File: src/rtl/id_stage_if.sv
// Fetch-to-decode handshake: IF drives instruction and pc, ID returns ready.
interface id_stage_if #(
  parameter int unsigned PC_W = 32
) ();
  logic            valid;
  logic            ready;
  logic [31:0]     instr;
  logic [PC_W-1:0] pc;

  modport master (output valid, output instr, output pc, input ready);
  modport slave  (input valid, input instr, input pc, output ready);
endinterface

File: src/rtl/id_stage.sv
// RV32I(+M) decode pipeline stage: decodes the incoming word combinationally and presents the
// fields from an output register, with flush and one-bubble load-use stall.
module id_stage #(
  parameter bit          EN_M      = 1'b1,
  parameter bit          EN_HAZARD = 1'b1,
  parameter int unsigned PC_W      = 32
) (
  input  logic            clk,
  input  logic            rst,
  input  logic            flush,
  id_stage_if.slave       fetch,
  output logic            out_valid,
  input  logic            out_ready,
  output logic [PC_W-1:0] out_pc,
  output logic [4:0]      rs1,
  output logic [4:0]      rs2,
  output logic [4:0]      rd,
  output logic [31:0]     imm,
  output logic [6:0]      opcode,
  output logic [4:0]      op,
  output logic [1:0]      ldsz,
  output logic            ldsx,
  output logic            ill
);

  localparam logic [6:0] OpcLui    = 7'b0110111;
  localparam logic [6:0] OpcAuipc  = 7'b0010111;
  localparam logic [6:0] OpcJal    = 7'b1101111;
  localparam logic [6:0] OpcJalr   = 7'b1100111;
  localparam logic [6:0] OpcBranch = 7'b1100011;
  localparam logic [6:0] OpcLoad   = 7'b0000011;
  localparam logic [6:0] OpcStore  = 7'b0100011;
  localparam logic [6:0] OpcImm    = 7'b0010011;
  localparam logic [6:0] OpcReg    = 7'b0110011;

  typedef struct packed {
    logic [PC_W-1:0] pc;
    logic [4:0]      rs1;
    logic [4:0]      rs2;
    logic [4:0]      rd;
    logic [31:0]     imm;
    logic [6:0]      opcode;
    logic [4:0]      op;
    logic [1:0]      ldsz;
    logic            ldsx;
    logic            ill;
  } dec_t;

  dec_t dec_d, dec_q;
  logic valid_q;
  logic stall, accept;

  logic [31:0] instr;
  logic [2:0]  f3;
  logic [6:0]  f7;
  logic [31:0] imm_i;
  logic        m_op, alt;

  assign instr = fetch.instr;
  assign f3    = instr[14:12];
  assign f7    = instr[31:25];
  assign imm_i = {{20{instr[31]}}, instr[31:20]};

  always_comb begin
    dec_d        = '0;
    m_op         = 1'b0;
    alt          = 1'b0;
    dec_d.pc     = fetch.pc;
    dec_d.opcode = instr[6:0];
    dec_d.ldsz   = f3[1] ? 2'b11 : {1'b0, f3[0]};
    case (instr[6:0])
      OpcLui, OpcAuipc: begin
        dec_d.rd  = instr[11:7];
        dec_d.imm = {instr[31:12], 12'b0};
      end
      OpcJal: begin
        dec_d.rd  = instr[11:7];
        dec_d.imm = {{12{instr[31]}}, instr[19:12], instr[20], instr[30:21], 1'b0};
      end
      OpcJalr: begin
        dec_d.rd  = instr[11:7];
        dec_d.rs1 = instr[19:15];
        dec_d.imm = imm_i;
        dec_d.ill = (f3 != 3'b000);
      end
      OpcBranch: begin
        dec_d.rs1 = instr[19:15];
        dec_d.rs2 = instr[24:20];
        dec_d.imm = {{20{instr[31]}}, instr[7], instr[30:25], instr[11:8], 1'b0};
        dec_d.ill = (f3[2:1] == 2'b01);
      end
      OpcLoad: begin
        dec_d.rd   = instr[11:7];
        dec_d.rs1  = instr[19:15];
        dec_d.imm  = imm_i;
        dec_d.ldsx = (f3[2:1] == 2'b00);
        dec_d.ill  = (f3 == 3'b011) || (f3[2:1] == 2'b11);
      end
      OpcStore: begin
        dec_d.rs1 = instr[19:15];
        dec_d.rs2 = instr[24:20];
        dec_d.imm = {{21{instr[31]}}, instr[30:25], instr[11:7]};
        dec_d.ill = (f3 > 3'b010);
      end
      OpcImm: begin
        dec_d.rd  = instr[11:7];
        dec_d.rs1 = instr[19:15];
        dec_d.imm = imm_i;
        if (f3 == 3'b001) begin
          dec_d.ill = (f7 != 7'b0000000);
        end else if (f3 == 3'b101) begin
          alt       = instr[30];
          dec_d.ill = (f7 != 7'b0000000) && (f7 != 7'b0100000);
        end
      end
      OpcReg: begin
        dec_d.rd  = instr[11:7];
        dec_d.rs1 = instr[19:15];
        dec_d.rs2 = instr[24:20];
        if (f7 == 7'b0000001) begin
          m_op      = EN_M;
          dec_d.ill = !EN_M;
        end else begin
          // Only ADD/SUB and SRL/SRA have an alternate encoding.
          alt       = ((f3 == 3'b000) || (f3 == 3'b101)) && instr[30];
          dec_d.ill = !((f7 == 7'b0000000) ||
                        ((f7 == 7'b0100000) && ((f3 == 3'b000) || (f3 == 3'b101))));
        end
      end
      default: dec_d.ill = 1'b1;
    endcase
    dec_d.op = {m_op, alt, f3};
  end

  // Unused source fields decode to 0, and held rd is nonzero here, so plain compares suffice.
  assign stall = EN_HAZARD && valid_q && (dec_q.opcode == OpcLoad) && (dec_q.rd != 5'd0) &&
                 ((dec_d.rs1 == dec_q.rd) || (dec_d.rs2 == dec_q.rd));

  assign fetch.ready = (!valid_q || out_ready) && !stall && !flush;
  assign accept      = fetch.valid && fetch.ready;

  always_ff @(posedge clk) begin
    if (rst) begin
      valid_q <= 1'b0;
      dec_q   <= '0;
    end else if (flush) begin
      valid_q <= 1'b0;
    end else if (accept) begin
      valid_q <= 1'b1;
      dec_q   <= dec_d;
    end else if (out_ready) begin
      valid_q <= 1'b0;
    end
  end

  assign out_valid = valid_q;
  assign out_pc    = dec_q.pc;
  assign rs1       = dec_q.rs1;
  assign rs2       = dec_q.rs2;
  assign rd        = dec_q.rd;
  assign imm       = dec_q.imm;
  assign opcode    = dec_q.opcode;
  assign op        = dec_q.op;
  assign ldsz      = dec_q.ldsz;
  assign ldsx      = dec_q.ldsx;
  assign ill       = dec_q.ill;

endmodule

File: src/flat_wrapper.sv
// flat-port wrapper written by rule: the top's interface ports become plain ports
module id_stage_flat 
#(
  parameter bit          EN_M      = 1'b1,
  parameter bit          EN_HAZARD = 1'b1,
  parameter int unsigned PC_W      = 32
)
  (clk, rst, flush, out_valid, out_ready, out_pc, rs1, rs2, rd, imm, opcode, op, ldsz, ldsx, ill, fetch_valid, fetch_instr, fetch_pc, fetch_ready);
  id_stage_if #(.PC_W(PC_W)) fetch_i ();
  input  logic clk;
  input  logic rst;
  input  logic flush;
  output logic out_valid;
  input  logic out_ready;
  output logic [PC_W-1:0] out_pc;
  output logic [4:0] rs1;
  output logic [4:0] rs2;
  output logic [4:0] rd;
  output logic [31:0] imm;
  output logic [6:0] opcode;
  output logic [4:0] op;
  output logic [1:0] ldsz;
  output logic ldsx;
  output logic ill;
  input wire logic [$bits(fetch_i.valid)-1:0] fetch_valid;
  input wire logic [$bits(fetch_i.instr)-1:0] fetch_instr;
  input wire logic [$bits(fetch_i.pc)-1:0] fetch_pc;
  output wire logic [$bits(fetch_i.ready)-1:0] fetch_ready;
  assign fetch_i.valid = fetch_valid;
  assign fetch_i.instr = fetch_instr;
  assign fetch_i.pc = fetch_pc;
  assign fetch_ready = fetch_i.ready;
  id_stage #(.EN_M(EN_M), .EN_HAZARD(EN_HAZARD), .PC_W(PC_W)) u_core (.clk(clk), .rst(rst), .flush(flush), .fetch(fetch_i), .out_valid(out_valid), .out_ready(out_ready), .out_pc(out_pc), .rs1(rs1), .rs2(rs2), .rd(rd), .imm(imm), .opcode(opcode), .op(op), .ldsz(ldsz), .ldsx(ldsx), .ill(ill));
endmodule
File: config.mk
export PLATFORM = asap7
export DESIGN_NAME = id_stage_flat
export DESIGN_NICKNAME = d
export VERILOG_FILES = /design/src/rtl/id_stage_if.sv /design/src/rtl/id_stage.sv /design/src/flat_wrapper.sv
export SDC_FILE = /design/constraint.sdc
export NUM_CORES = 1
export LEC_CHECK = 0
export BUFFER_PORTS_ARGS = -buffer_cell BUFx4_ASAP7_75t_R
export CAP_MARGIN = 20
export CORE_ASPECT_RATIO = 0.6
export CORE_MARGIN = 1
export CORE_UTILIZATION = 30
export CORNER = BC
export CTS_BUF_LIST = BUFx4_ASAP7_75t_R BUFx8_ASAP7_75t_R BUFx16f_ASAP7_75t_R
export DETAILED_ROUTE_END_ITERATION = 10
export PLACE_DENSITY = 0.51
export SLEW_MARGIN = 20
export SYNTH_ARGS = -nofsm -noshare
export SYNTH_HDL_FRONTEND = slang
export SYNTH_SLANG_ARGS = --single-unit
File: constraint.sdc
# times in ps, capacitances in fF
create_clock -name clk -period 380 [get_ports clk]
set_clock_uncertainty 15 [all_clocks]
set_input_delay 76 -clock clk [delete_from_list [all_inputs] [get_ports clk]]
set_output_delay 76 -clock clk [all_outputs]
set_load 2 [all_outputs]
==> summary by stage, run 1 <==
Placed design
Routability-driven placement finished with a final weighted congestion of 0.614. The count of input and output buffers is around 170. The worst-case setup slack after placement is roughly 13 ps.

The estimated wirelength of the detail-placed design is 1590 µm.

Drt
For this run, the detailed router's first-pass iteration total came to 4. The detail route stage leaves a number of antenna-violating nets equal to 0. The average vias per placed instance is about 7.7.

The first routing iteration left between 200 and 250 violations. The routed length per placed instance is 2.61 µm. After detailed routing, the number of remaining DRC violations is 0. The total wirelength of the detailed-routed design is roughly 2100 µm. Summed over all nets, wire length on M4 after detailed routing comes to 295 µm.

The detailed router placed 6294 vias in this run. The total M3 wirelength after detailed routing is 836 µm. The M2 layer wirelength in the final routing is 905 µm.

Synth
The post-synthesis area per instance is 0.124 µm². The leading area contributor after synthesis is DFFHQNx1_ASAP7_75t_R. Among all cell types in the netlist, the one instantiated most often is INVx1_ASAP7_75t_R. Summing the sequential cell areas from Yosys gives between 30% and 40% of the chip area.

After synthesis, the netlist uses 34 different library cells. The synthesized instance count is between 500 and 600. The proportion of register bits with asynchronous set or reset after synthesis is 0%. The cell area that synthesis handed to floorplanning was 73.7 µm². The total of flip-flops plus latches after synthesis is between 90 and 100. Sorting the synthesized cells by area gives the leading types as DFFHQNx1_ASAP7_75t_R, OA211x2_ASAP7_75t_R, OR3x1_ASAP7_75t_R, INVx1_ASAP7_75t_R, AO21x1_ASAP7_75t_R. The count of yosys warnings during synthesis is 1. After synthesis, the most frequently instantiated cells are INVx1_ASAP7_75t_R, DFFHQNx1_ASAP7_75t_R, OA211x2_ASAP7_75t_R. Among all flip-flop cells after synthesis, the most frequent one is DFFHQNx1_ASAP7_75t_R. The top-area cell type share of the netlist area is ~38%. The number of nets in the synthesized netlist is about 660.

Clock network
The cell chosen for the clock root is BUFx4_ASAP7_75t_R. Once the clock tree was built, the setup fixing pass inserted 0 buffers. Once the clock tree was built, the resizer swapped 0 gates to a different size. The clock drives 95 sinks. The clock latency on the worst-skew pair is 50 ps. The hold buffer count at cts is 0.

After clock tree synthesis, the clock-pin slew on the worst setup and hold paths is 21 ps. The longest clock path from root to sink contains 2 buffers. TritonCTS created 9 clock buffers. TritonCTS built the clock tree. The number of H-tree branching levels is 3.

Timing
Setup repair after global routing left no endpoint under its margin. The setup TNS after final layout is 0 ps. The final worst slack is 11.3 ps.

Setup violations remaining at the end of the flow were counted as 0. Static timing analysis puts the maximum clock frequency at about 2.7 GHz. The clock period minus worst slack is 369 ps. The hold violation total from the final report is 0. The share of the cycle needed by the critical path after routing is a little over nine tenths. The worst-margin pin slew is 98.5 ps. The worst slew margin relative to its limit is 69.2%.

The final number of max-transition violations is 0. On the final layout, the worst hold slack is around 25 ps.

Cells and area
The share of the core filled with cells in the final layout is 38.0%. The total number of nets in the final design is 797. After filler insertion, the fill cell instance count of the layout stands at 1215. Across the whole layout, storage elements account for 27.7 µm². The growth of design area from synthesis to finish is 23.8%. The multi-input combinational cells in the finished layout cover a total of 35.9 µm². 0 antenna diodes ended up in the layout. The fraction of final layout cells with drive strength greater than 1 is 43.8%.

Floorplanning
The die covers 314 µm². The initial utilization of the core area, before any placement, comes to 30.7%. In this run the vertical extent of the chip is between 10 and 15 µm. The floorplan has 44 rows. In this run the count of I/O pins placed on the die edge is 166. The total area inside the core boundary comes to between 200 and 250 µm². The die is 22.2 µm wide.

Worst setup path
The sort of element at the start of the critical path is a primary input. The critical path arrival is 278 ps. The worst setup path is of the primary input to output pin kind. The critical path capture point type is an output pin. The required time at the worst-slack endpoint is 289 ps. The maximum single-stage delay on the critical path is around 43 ps. The largest driver fanout on the critical path is 5. The slowest stage of the critical path is the OR5x1_ASAP7_75t_R cell. Counting stages on the worst path, the most repeated cell is BUFx4_ASAP7_75t_R. The signal on the critical path passes through BUFx4 -> OR2x2 -> OR5x1 -> AO21x1 -> OA21x2 -> AO33x2 -> OR3x1 -> INVx1 -> BUFx4.

Global routing
The wire length of the first global-routing pass is ~3200 µm. Entering global routing, the biggest net connects 59 pins. The via count of the first global-routing pass is 5791. The global router's overall resource usage is 8.22%. For this run the aggregate overflow at the end of global routing stands at 0.

Power
The worst-case IR drop observed on VDD is 2560 µV. Power spread over the standard cell area amounts to 8900 nW/µm². For this design the static power due to leakage is 60.6 nW.

The total power is between 800 and 900 µW.

Status
The flow ran to the end, and the final reports show no timing, DRC or antenna violations.

Run
The reported max-cap violation count is 0.

Min path
The path class of the tightest hold or removal check is primary input to flop.
-- cell usage in the layout, fill, tap and decap left out, drive strengths merged --
cell and n:
INV 120, OAI21 9, OR4 9, XOR2 1
AND3 31, BUF 190, OAI22 2, OA31 1
AOI21 2, AND2 7, AO221 11, AO33 1
AND4 7, OA221 11, AO22 6, AO21 36
NAND2 7, OA211 81, OA21 6, OR2 11
AO31 4, DFFHQN 95, NOR2 5, AO32 2
OR5 5, OR3 65, AOI22 3, AND5 4
AO211 1
-- cell type report --
type / instances / area share (%)
multi-input cells: 328 / 39.4
flip-flops and latches: 95 / 30.4
repair buffers: 178 / 19.9
inverters: 116 / 5.58
well taps: 88 / 2.81
clock buffers: 12 / 1.58
clock inverters: 4 / 0.368
-- routing by layer --
layer | global-route usage (%) | share of wire, % | up-vias
M1 | - | - | 2362
M2 | 19.5 | 42 | 3340
M3 | 13.2 | 39 | 477
M4 | 5.20 | 14 | 115
M5 | 2.83 | 4.8 | 0
M6 | 0 | 0 | 0
M7 | 0 | 0 | -
-- sequential cells by signal, indices dropped and copies added (netlist names) --
register,count
u_core.ldsz,1
u_core.out_pc,32
u_core.op,5
u_core.out_valid,1
u_core.rd,5
u_core.ldsx,1
u_core.ill,1
u_core.imm,32
u_core.rs1,5
u_core.opcode,7
u_core.rs2,5
-- critical path, delay by kind of cell --
kind / cells / cell delay [ps]
AND/OR/NAND/NOR: 3 / 86
AO/OA/AOI/OAI: 3 / 69
buffers and inverters: 3 / 44
-- power breakdown --
| group | leakage (nW) | switching [mW] | total, mW | internal (mW) |
|---|---|---|---|---|
| clock network | 1.39 | 0.134 | 0.232 | 0.0987 |
| registers | 15.5 | 0.00589 | 0.403 | 0.397 |
| logic | 43.7 | 0.0824 | 0.176 | 0.0931 |
| total | 60.6 | 0.222 | 0.811 | 0.589 |
-- per-stage QoR --
step                      area, µm²  std cells
after global placement         89.4        805
after CTS                      91.2        821
after global routing           91.2        821
final                          91.2        821
after floorplan                73.7        595
after detailed placement       89.4        805
-- worst paths after layout --
path,start,to,slack (ps),cells after the start
worst max-delay path,fetch_instr[6],fetch_ready,11,9
worst min-delay path,rst,u_core.out_pc[1],25,2
worst max register to register,u_core.rd[2],u_core.imm[23],90,8
worst min register to register,u_core.out_pc[1],u_core.out_pc[1],29,3
-- cell families (layout without fill, tap and decap cells) --
kind of cell / after synthesis / count (layout) / share of synthesized area, %
flops: 95 / 95 / 37.6
simple gates: 151 / 151 / 18.7
buf+inv: 172 / 310 / 13.7
compound gates: 176 / 176 / 29.8
xor+xnor: 1 / 1 / 0.218
(Power assumes the default switching activity.)
==> run 2, diff against run 1 <==
--- a/config.mk
+++ b/config.mk
@@ -13,7 +13,8 @@
 export CORNER = BC
 export CTS_BUF_LIST = BUFx4_ASAP7_75t_R BUFx8_ASAP7_75t_R BUFx16f_ASAP7_75t_R
 export DETAILED_ROUTE_END_ITERATION = 10
-export PLACE_DENSITY = 0.51
+export PLACE_DENSITY = 0.52
+export RECOVER_POWER = 25
 export SLEW_MARGIN = 20
 export SYNTH_ARGS = -nofsm -noshare
 export SYNTH_HDL_FRONTEND = slang
==> run 2 against run 1 <==
- total power rose by 1.1%
- largest power group unchanged
- critical path type unchanged
- clock power increased by 4%
- sequential cell count unchanged
- die area unchanged
- global-route usage up 0.10 points
- clock-buffer cell count is 1 higher
- via count is 1.3% lower
- critical endpoint unchanged
- critical path depth unchanged
- non-clock buffer count down 1
==> summary by stage, run 2 (same netlist as run 1, synthesis figures left out) <==
Status
The flow ran to the end, and the final reports show no timing, DRC or antenna violations.

Clock network
The number of H-tree branching levels is 3 (unchanged). The number of cells upsized or downsized after cts was 0 (unchanged). The clock latency on the worst-skew pair is 50 ps (about the same). The number of setup buffers added after CTS is 0 (unchanged).

The clock sink count came to 95 (unchanged). The maximum root-to-sink buffer count is 2 (unchanged). The root buffer cell chosen for the clock tree is BUFx4_ASAP7_75t_R. TritonCTS built the clock tree. The TritonCTS buffer count is 9 (unchanged). The hold buffer count at cts came to 0 (unchanged). The clock-pin slew on the worst setup and hold paths is 20 ps (about the same).

Drt
The total via count in the routed design is 6212 (-1.3%). The number of DRC markers in iteration 0 is 173 (-29%). The M2 layer wirelength in the final routing is 915 µm (+1.1%). The iteration count of the initial detailed-routing pass came to 4 (unchanged). The residual DRC count is 0 (unchanged). The total length of routed M4 wires is 300 µm (+1.7%). The routed length per placed instance was 2.64 µm (+1.0%).

The total wirelength of the detailed-routed design is 2160 µm (+0.79%). The remaining antenna violation count is 0 (unchanged). The average vias per placed instance came to 7.58 (-1.1%). The total M3 wirelength after detailed routing is 850 µm (+1.7%).

Floorplanning
The core area is 240 µm² (unchanged). The I/O pin count is 166 (unchanged). The initial cell density of the core is 30.7% (unchanged). The floorplan die width is 22.2 µm (unchanged).

The y dimension of the die is 14.1 µm (unchanged). The die outline area was 314 µm² (unchanged). The number of core rows is 44 (unchanged).

Global routing
The via count of the first global-routing pass is 5722 (-1.2%). The residual overflow from global routing was 0 (unchanged). The global router's overall resource usage is 8.32% (+0.10 points). The wire length of the first global-routing pass is 3200 µm (+0.95%). The largest net degree at the start of global routing came to 61 (+3.4%).

Timing
The smallest hold slack was 25.0 ps (+0.331 ps). The worst-margin pin slew is 94.5 ps (-3.98 ps). The hold violation total from the final report came to 0 (unchanged). The share of the cycle needed by the critical path after routing is 97.9% (+0.86 points).

The final number of max-transition violations is 0 (unchanged). The clock period minus worst slack is 372 ps (+3.27 ps). The achievable frequency is 2.69 GHz (-0.88%). The worst slew margin relative to its limit came to 70.5% (+1.2 points). Setup repair after global routing left no endpoint under its margin. The setup TNS after final layout is 0 ps (unchanged). The final number of setup-violating endpoints is 0 (unchanged).

Worst setup path
The launch instance of the worst register-to-register path is u_core.rd[2]. The number of cells traversed by the worst register-to-register path is 8 (unchanged). The sort of element at the start of the critical path is a primary input. The required time at the worst-slack endpoint is 289 ps (about the same). The largest driver fanout on the critical path is 9 (+4).

STA classifies the critical path endpoint as an output pin. The worst-case register-to-register setup slack is 90 ps (about the same). The kind of critical path is primary input to output pin. The reg-to-reg critical path endpoint is u_core.rs1[1].

The critical path arrival is 281 ps (+3 ps).

Power
The switching power is 217 µW (-2.1%). The part of the total power dissipated in combinational logic is 21.4% (-0.3 points). The maximum VDD drop is 2570 µV (+0.48%).

The switching power as a share of total power is 26.5% (-0.87 points). The sequential group share of total power is 49.2% (-0.5 points). The clock group share of total power is 29.4% (+0.8 points). The internal power of the cells is 603 µW (+2.3%).

The leakage component of the power came to 60.8 nW (+0.30%). The total power divided by cell area is 8990 nW/µm² (+1.0%).

Placed design
The estimated wirelength of the detail-placed design is 1600 µm (+0.38%). The count of input and output buffers came to 165 (unchanged). The weighted congestion at the end of routability-driven global placement is 0.593 (-3.4%).

Cells and area
The growth of design area from synthesis to finish is 23.9% (about the same). The commonest non-fill, non-tap cell in the layout is BUFx4_ASAP7_75t_R. The total inserted antenna cells is 0 (unchanged). The area taken by multi-input logic gates is 35.9 µm² (unchanged). The total number of nets in the final design was 796 (-0.13%).

The fraction of final layout cells with drive strength greater than 1 is 43.6% (-0.15 points). The area taken by flip-flops and latches came to 27.7 µm² (unchanged). The top cell types in the final layout, fill and taps aside, are BUFx4_ASAP7_75t_R, INVx1_ASAP7_75t_R, DFFHQNx1_ASAP7_75t_R. The share of the core filled with cells in the final layout was 38.0% (about the same). The number of filler instances in the final layout is 1173 (-3.5%).

Min path
The path with the worst hold slack has its endpoint at u_core.out_pc[1]. The path class of the tightest hold or removal check is primary input to flop. The hold-critical path depth is 2 (unchanged).

The worst hold path begins at rst.

Run
The reported max-cap violation count came to 0 (unchanged).
## run 2: cell types whose count changed in the layout (fill, tap and decap cells not counted), sizes merged
cell  delta
INV      -2
## run 2: worst max-delay path by stage
stage / from / to
2_1_floorplan: fetch_instr[5] / fetch_ready
3_3_place_gp: fetch_instr[5] / fetch_ready
3_5_place_dp: fetch_instr[5] / fetch_ready
4_1_cts: fetch_instr[5] / fetch_ready
5_1_grt: fetch_instr[5] / fetch_ready
6_report: fetch_instr[5] / fetch_ready
## run 2: critical path: stages
cell	delay, ps
BUFx4_ASAP7_75t_R	20
INVx1_ASAP7_75t_R	15
OR5x1_ASAP7_75t_R	48
AO21x1_ASAP7_75t_R	22
OA21x2_ASAP7_75t_R	13
AO33x2_ASAP7_75t_R	37
OR3x1_ASAP7_75t_R	23
INVx1_ASAP7_75t_R	6
BUFx4_ASAP7_75t_R	18
## run 2: cell type report
| cell class | instances | area share [%] |
|---|---|---|
| Clock inverter | 2 | 0.144 |
| Clock buffer | 13 | 1.85 |
| Timing Repair Buffer | 177 | 19.9 |
| Sequential cell | 95 | 30.4 |
| Multi-Input combinational cell | 328 | 39.3 |
| Inverter | 116 | 5.58 |
| Tap cell | 88 | 2.81 |
## run 2: power by group through the flow
| stage | sequential (mW) | combinational (mW) | clock, mW |
|---|---|---|---|
| 3_5_place_dp | 0.418 | 0.176 | 0 |
| 2_1_floorplan | 0.417 | 0.104 | 0 |
| 4_1_cts | 0.403 | 0.177 | 0.246 |
| 5_1_grt | 0.404 | 0.184 | 0.257 |
| 6_report | 0.403 | 0.176 | 0.241 |
| 3_3_place_gp | 0.418 | 0.175 | 0 |
## run 2: stage by stage
step | instances | power [mW] | worst slack, ps | area, µm²
after global placement | 804 | 0.593 | 12.4 | 89.4
after detailed placement | 804 | 0.594 | 10.2 | 89.4
after global routing | 819 | 0.844 | 5.50 | 91.2
after CTS | 819 | 0.826 | 9.47 | 91.2
after floorplan | 595 | 0.522 | 5.97 | 73.7
final | 819 | 0.820 | 8.05 | 91.2
## run 2: routing by layer
layer / GRT usage [%] / share of wire, % / up-vias
M7: 0 / 0 / -
M3: 13.3 / 39 / 449
M2: 20.0 / 42 / 3293
M5: 2.54 / 4.3 / 0
M1: - / - / 2359
M4: 5.36 / 14 / 111
M6: 0 / 0 / 0
==> run 3, diff against run 2 <==
--- a/config.mk
+++ b/config.mk
@@ -7,7 +7,7 @@
 export LEC_CHECK = 0
 export BUFFER_PORTS_ARGS = -buffer_cell BUFx4_ASAP7_75t_R
 export CAP_MARGIN = 20
-export CORE_ASPECT_RATIO = 0.6
+export CORE_ASPECT_RATIO = 1.5
 export CORE_MARGIN = 1
 export CORE_UTILIZATION = 30
 export CORNER = BC
==> constraint.sdc (replaced) <==
# times in ps, capacitances in fF
create_clock -name clk -period 400 [get_ports clk]
set_clock_uncertainty 15 [all_clocks]
set_input_delay 80 -clock clk [delete_from_list [all_inputs] [get_ports clk]]
set_output_delay 80 -clock clk [all_outputs]
set_load 2 [all_outputs]
==> run 3 against run 2 <==
- core utilization up 0.52 points
- global-route usage fell by 0.27 points
- cell count up 6.3%
- highest routed layer unchanged
- first-iteration DRC count fell by 31%
- clock-buffer cell count did not move
- register-to-register slack improved by 15 ps
- total power decreased by 2.4%
- combinational power down 6%
- routed wire length down 2.6%
==> summary by stage, run 3 (same netlist as run 1, synthesis figures left out) <==
Clock network
The clock latency on the worst-skew pair is 50 ps (about the same). The number of H-tree branching levels was 3 (unchanged). The root buffer cell chosen for the clock tree is BUFx4_ASAP7_75t_R.

The TritonCTS buffer count is 9 (unchanged). TritonCTS built the clock tree. The clock-pin slew on the worst setup and hold paths came to 21 ps (about the same).

The number of cells upsized or downsized after cts is 0 (unchanged). The maximum root-to-sink buffer count is 2 (unchanged). The number of setup buffers added after CTS is 0 (unchanged). The hold buffer count at cts is 0 (unchanged). The clock sink count is 95 (unchanged).

Drt
The remaining antenna violation count is 0 (unchanged). The number of DRC markers in iteration 0 is 119 (-31%). The total via count in the routed design is 6175 (-0.60%).

The M2 layer wirelength in the final routing came to 767 µm (-16%). The average vias per placed instance is 7.09 (-6.5%). The total M3 wirelength after detailed routing is 1070 µm (+26%). The detailed router used layers up to and including M5.

The residual DRC count was 0 (unchanged). The total length of routed M4 wires is 166 µm (-45%). The total wirelength of the detailed-routed design is 2100 µm (-2.6%).

The routed length per placed instance came to 2.41 µm (-8.4%). The iteration count of the initial detailed-routing pass is 4 (unchanged).

Power
The total power divided by cell area was 8620 nW/µm² (-4.1%). The maximum VDD drop is 1780 µV (-31%). The leakage component of the power is 60.9 nW (+0.17%).

Status
The flow ran to the end, and the final reports show no timing, DRC or antenna violations.

Cells and area
The total number of nets in the final design came to 795 (-0.13%). Relative to the synthesized area, the layout overhead comes to 26.0%. The share of the core filled with cells in the final layout was 38.5% (+0.52 points). In the layout the commonest cells are BUFx4_ASAP7_75t_R, INVx1_ASAP7_75t_R, DFFHQNx1_ASAP7_75t_R. The fraction of final layout cells with drive strength greater than 1 is 43.6% (unchanged).

The number of filler instances in the final layout is 1207 (+2.9%). The design area is 92.8 µm² (+1.8%). The number of standard cells in the final layout excluding fillers is 871 (+6.3%). The library cell used most frequently in the layout, excluding fill and tap cells, is BUFx4_ASAP7_75t_R. The total inserted antenna cells is 0 (unchanged).

Floorplanning
The floorplan die width is 14.8 µm (-33%). The initial cell density of the core came to 30.6% (-0.12 points). The y dimension of the die is 21.2 µm (+50%). The die outline area is 313 µm² (-0.25%). The number of core rows is 70 (+59%). The I/O pin count is 166 (unchanged). The core area is 241 µm² (+0.39%).

Worst setup path
The critical path arrival came to 288 ps (+7 ps). The worst setup path is of the primary input to output pin kind. The critical path capture point type is an output pin. On the critical path, the stage with the largest delay is an instance of OR5x1_ASAP7_75t_R. STA classifies the critical path startpoint as a primary input.

The maximum single-stage delay on the critical path is 48 ps (about the same). The cell family contributing the most delay on the critical path is compound AO/OA/AOI/OAI gates. The buffer and inverter count on the worst path is 4 (unchanged). The required time at the worst-slack endpoint came to 305 ps (+16 ps). Traced cell by cell, the critical path runs through BUFx4 -> INVx1 -> OR5x1 -> AO21x1 -> OA21x2 -> AO33x2 -> OR3x1 -> INVx1 -> BUFx4. The largest driver fanout on the critical path is 9 (unchanged).

Placed design
The count of input and output buffers is 165 (unchanged). The estimated wirelength of the detail-placed design is 1570 µm (-2.1%). The worst-case setup slack after placement is 20.8 ps (+10.5 ps). The weighted congestion at the end of routability-driven global placement is 0.573 (-3.4%). The instance area after placement was 90.7 µm² (+1.5%). The instance count after placement with tap cells included was 855 (+6.3%).

Global routing
The wire length of the first global-routing pass is 3130 µm (-2.4%). The global router's overall resource usage is 8.05% (-0.27 points). The residual overflow from global routing is 0 (unchanged).

The via count of the first global-routing pass is 5809 (+1.5%). The largest net degree at the start of global routing is 57 (-6.6%).

Timing
The final number of max-transition violations is 0 (unchanged). The achievable frequency is between 2 and 3 GHz. The final worst slack was 17.2 ps (+9.10 ps). The clock period minus worst slack is ~380 ps. The final number of setup-violating endpoints is 0 (unchanged). Setup repair after global routing left no endpoint under its margin. The worst-margin pin slew was 143 ps (+48.3 ps). The final critical path takes up between 90 and 100% of the cycle. The hold violation total from the final report came to 0 (unchanged). The worst slew margin relative to its limit is 55.4% (-15 points).

The setup TNS after final layout is 0 ps (unchanged).

Min path
In this run the worst hold path is classified as primary input to flop.

Run
The reported max-cap violation count is 0 (unchanged).
run 3: cell types whose count changed in the layout (fill, tap and decap cells not counted), sizes merged:
cell,previous run,this run
INV,118,119
BUF,190,189
run 3: stage by stage:
| stage | power (mW) | hold WS [ps] |
|---|---|---|
| after floorplan | 0.496 | 31.9 |
| after global placement | 0.562 | 28.2 |
| after detailed placement | 0.563 | 28.8 |
| final | 0.801 | 28.0 |
| after global routing | 0.823 | 25.2 |
| after CTS | 0.807 | 26.3 |
run 3: power by group:
part	switching (mW)	internal, mW	leakage [nW]
Combinational	0.0770	0.0879	43.6
Sequential	0.00553	0.377	15.5
Clock	0.129	0.124	1.77
run 3: worst paths after layout:
| path | slack (ps) | cells after the start | to | startpoint |
|---|---|---|---|---|
| worst max-delay path | 17 | 9 | fetch_ready | fetch_instr[5] |
| worst min-delay path | 28 | 2 | u_core.out_pc[1] | rst |
| worst max register to register | 105 | 8 | u_core.out_pc[4] | u_core.rd[2] |
| worst min register to register | 29 | 3 | u_core.out_pc[1] | u_core.out_pc[1] |
run 3: final cells by class:
cell class / instances / area, µm² / area share (%)
multi-input cells: 328 / 35.9 / 38.6
repair buffers: 176 / 18.0 / 19.4
clock buffers: 13 / 1.91 / 2.06
well taps: 140 / 4.08 / 4.40
flip-flops and latches: 95 / 27.7 / 29.8
clock inverters: 3 / 0.204 / 0.220
inverters: 116 / 5.09 / 5.48
run 3: routing by layer:
layer / track usage (%) / vias to the layer above
M1: - / 2358
M2: 16.5 / 3322
M3: 16.8 / 389
M4: 2.53 / 106
M5: 3.23 / 0
M6: 0 / 0
M7: 0 / -
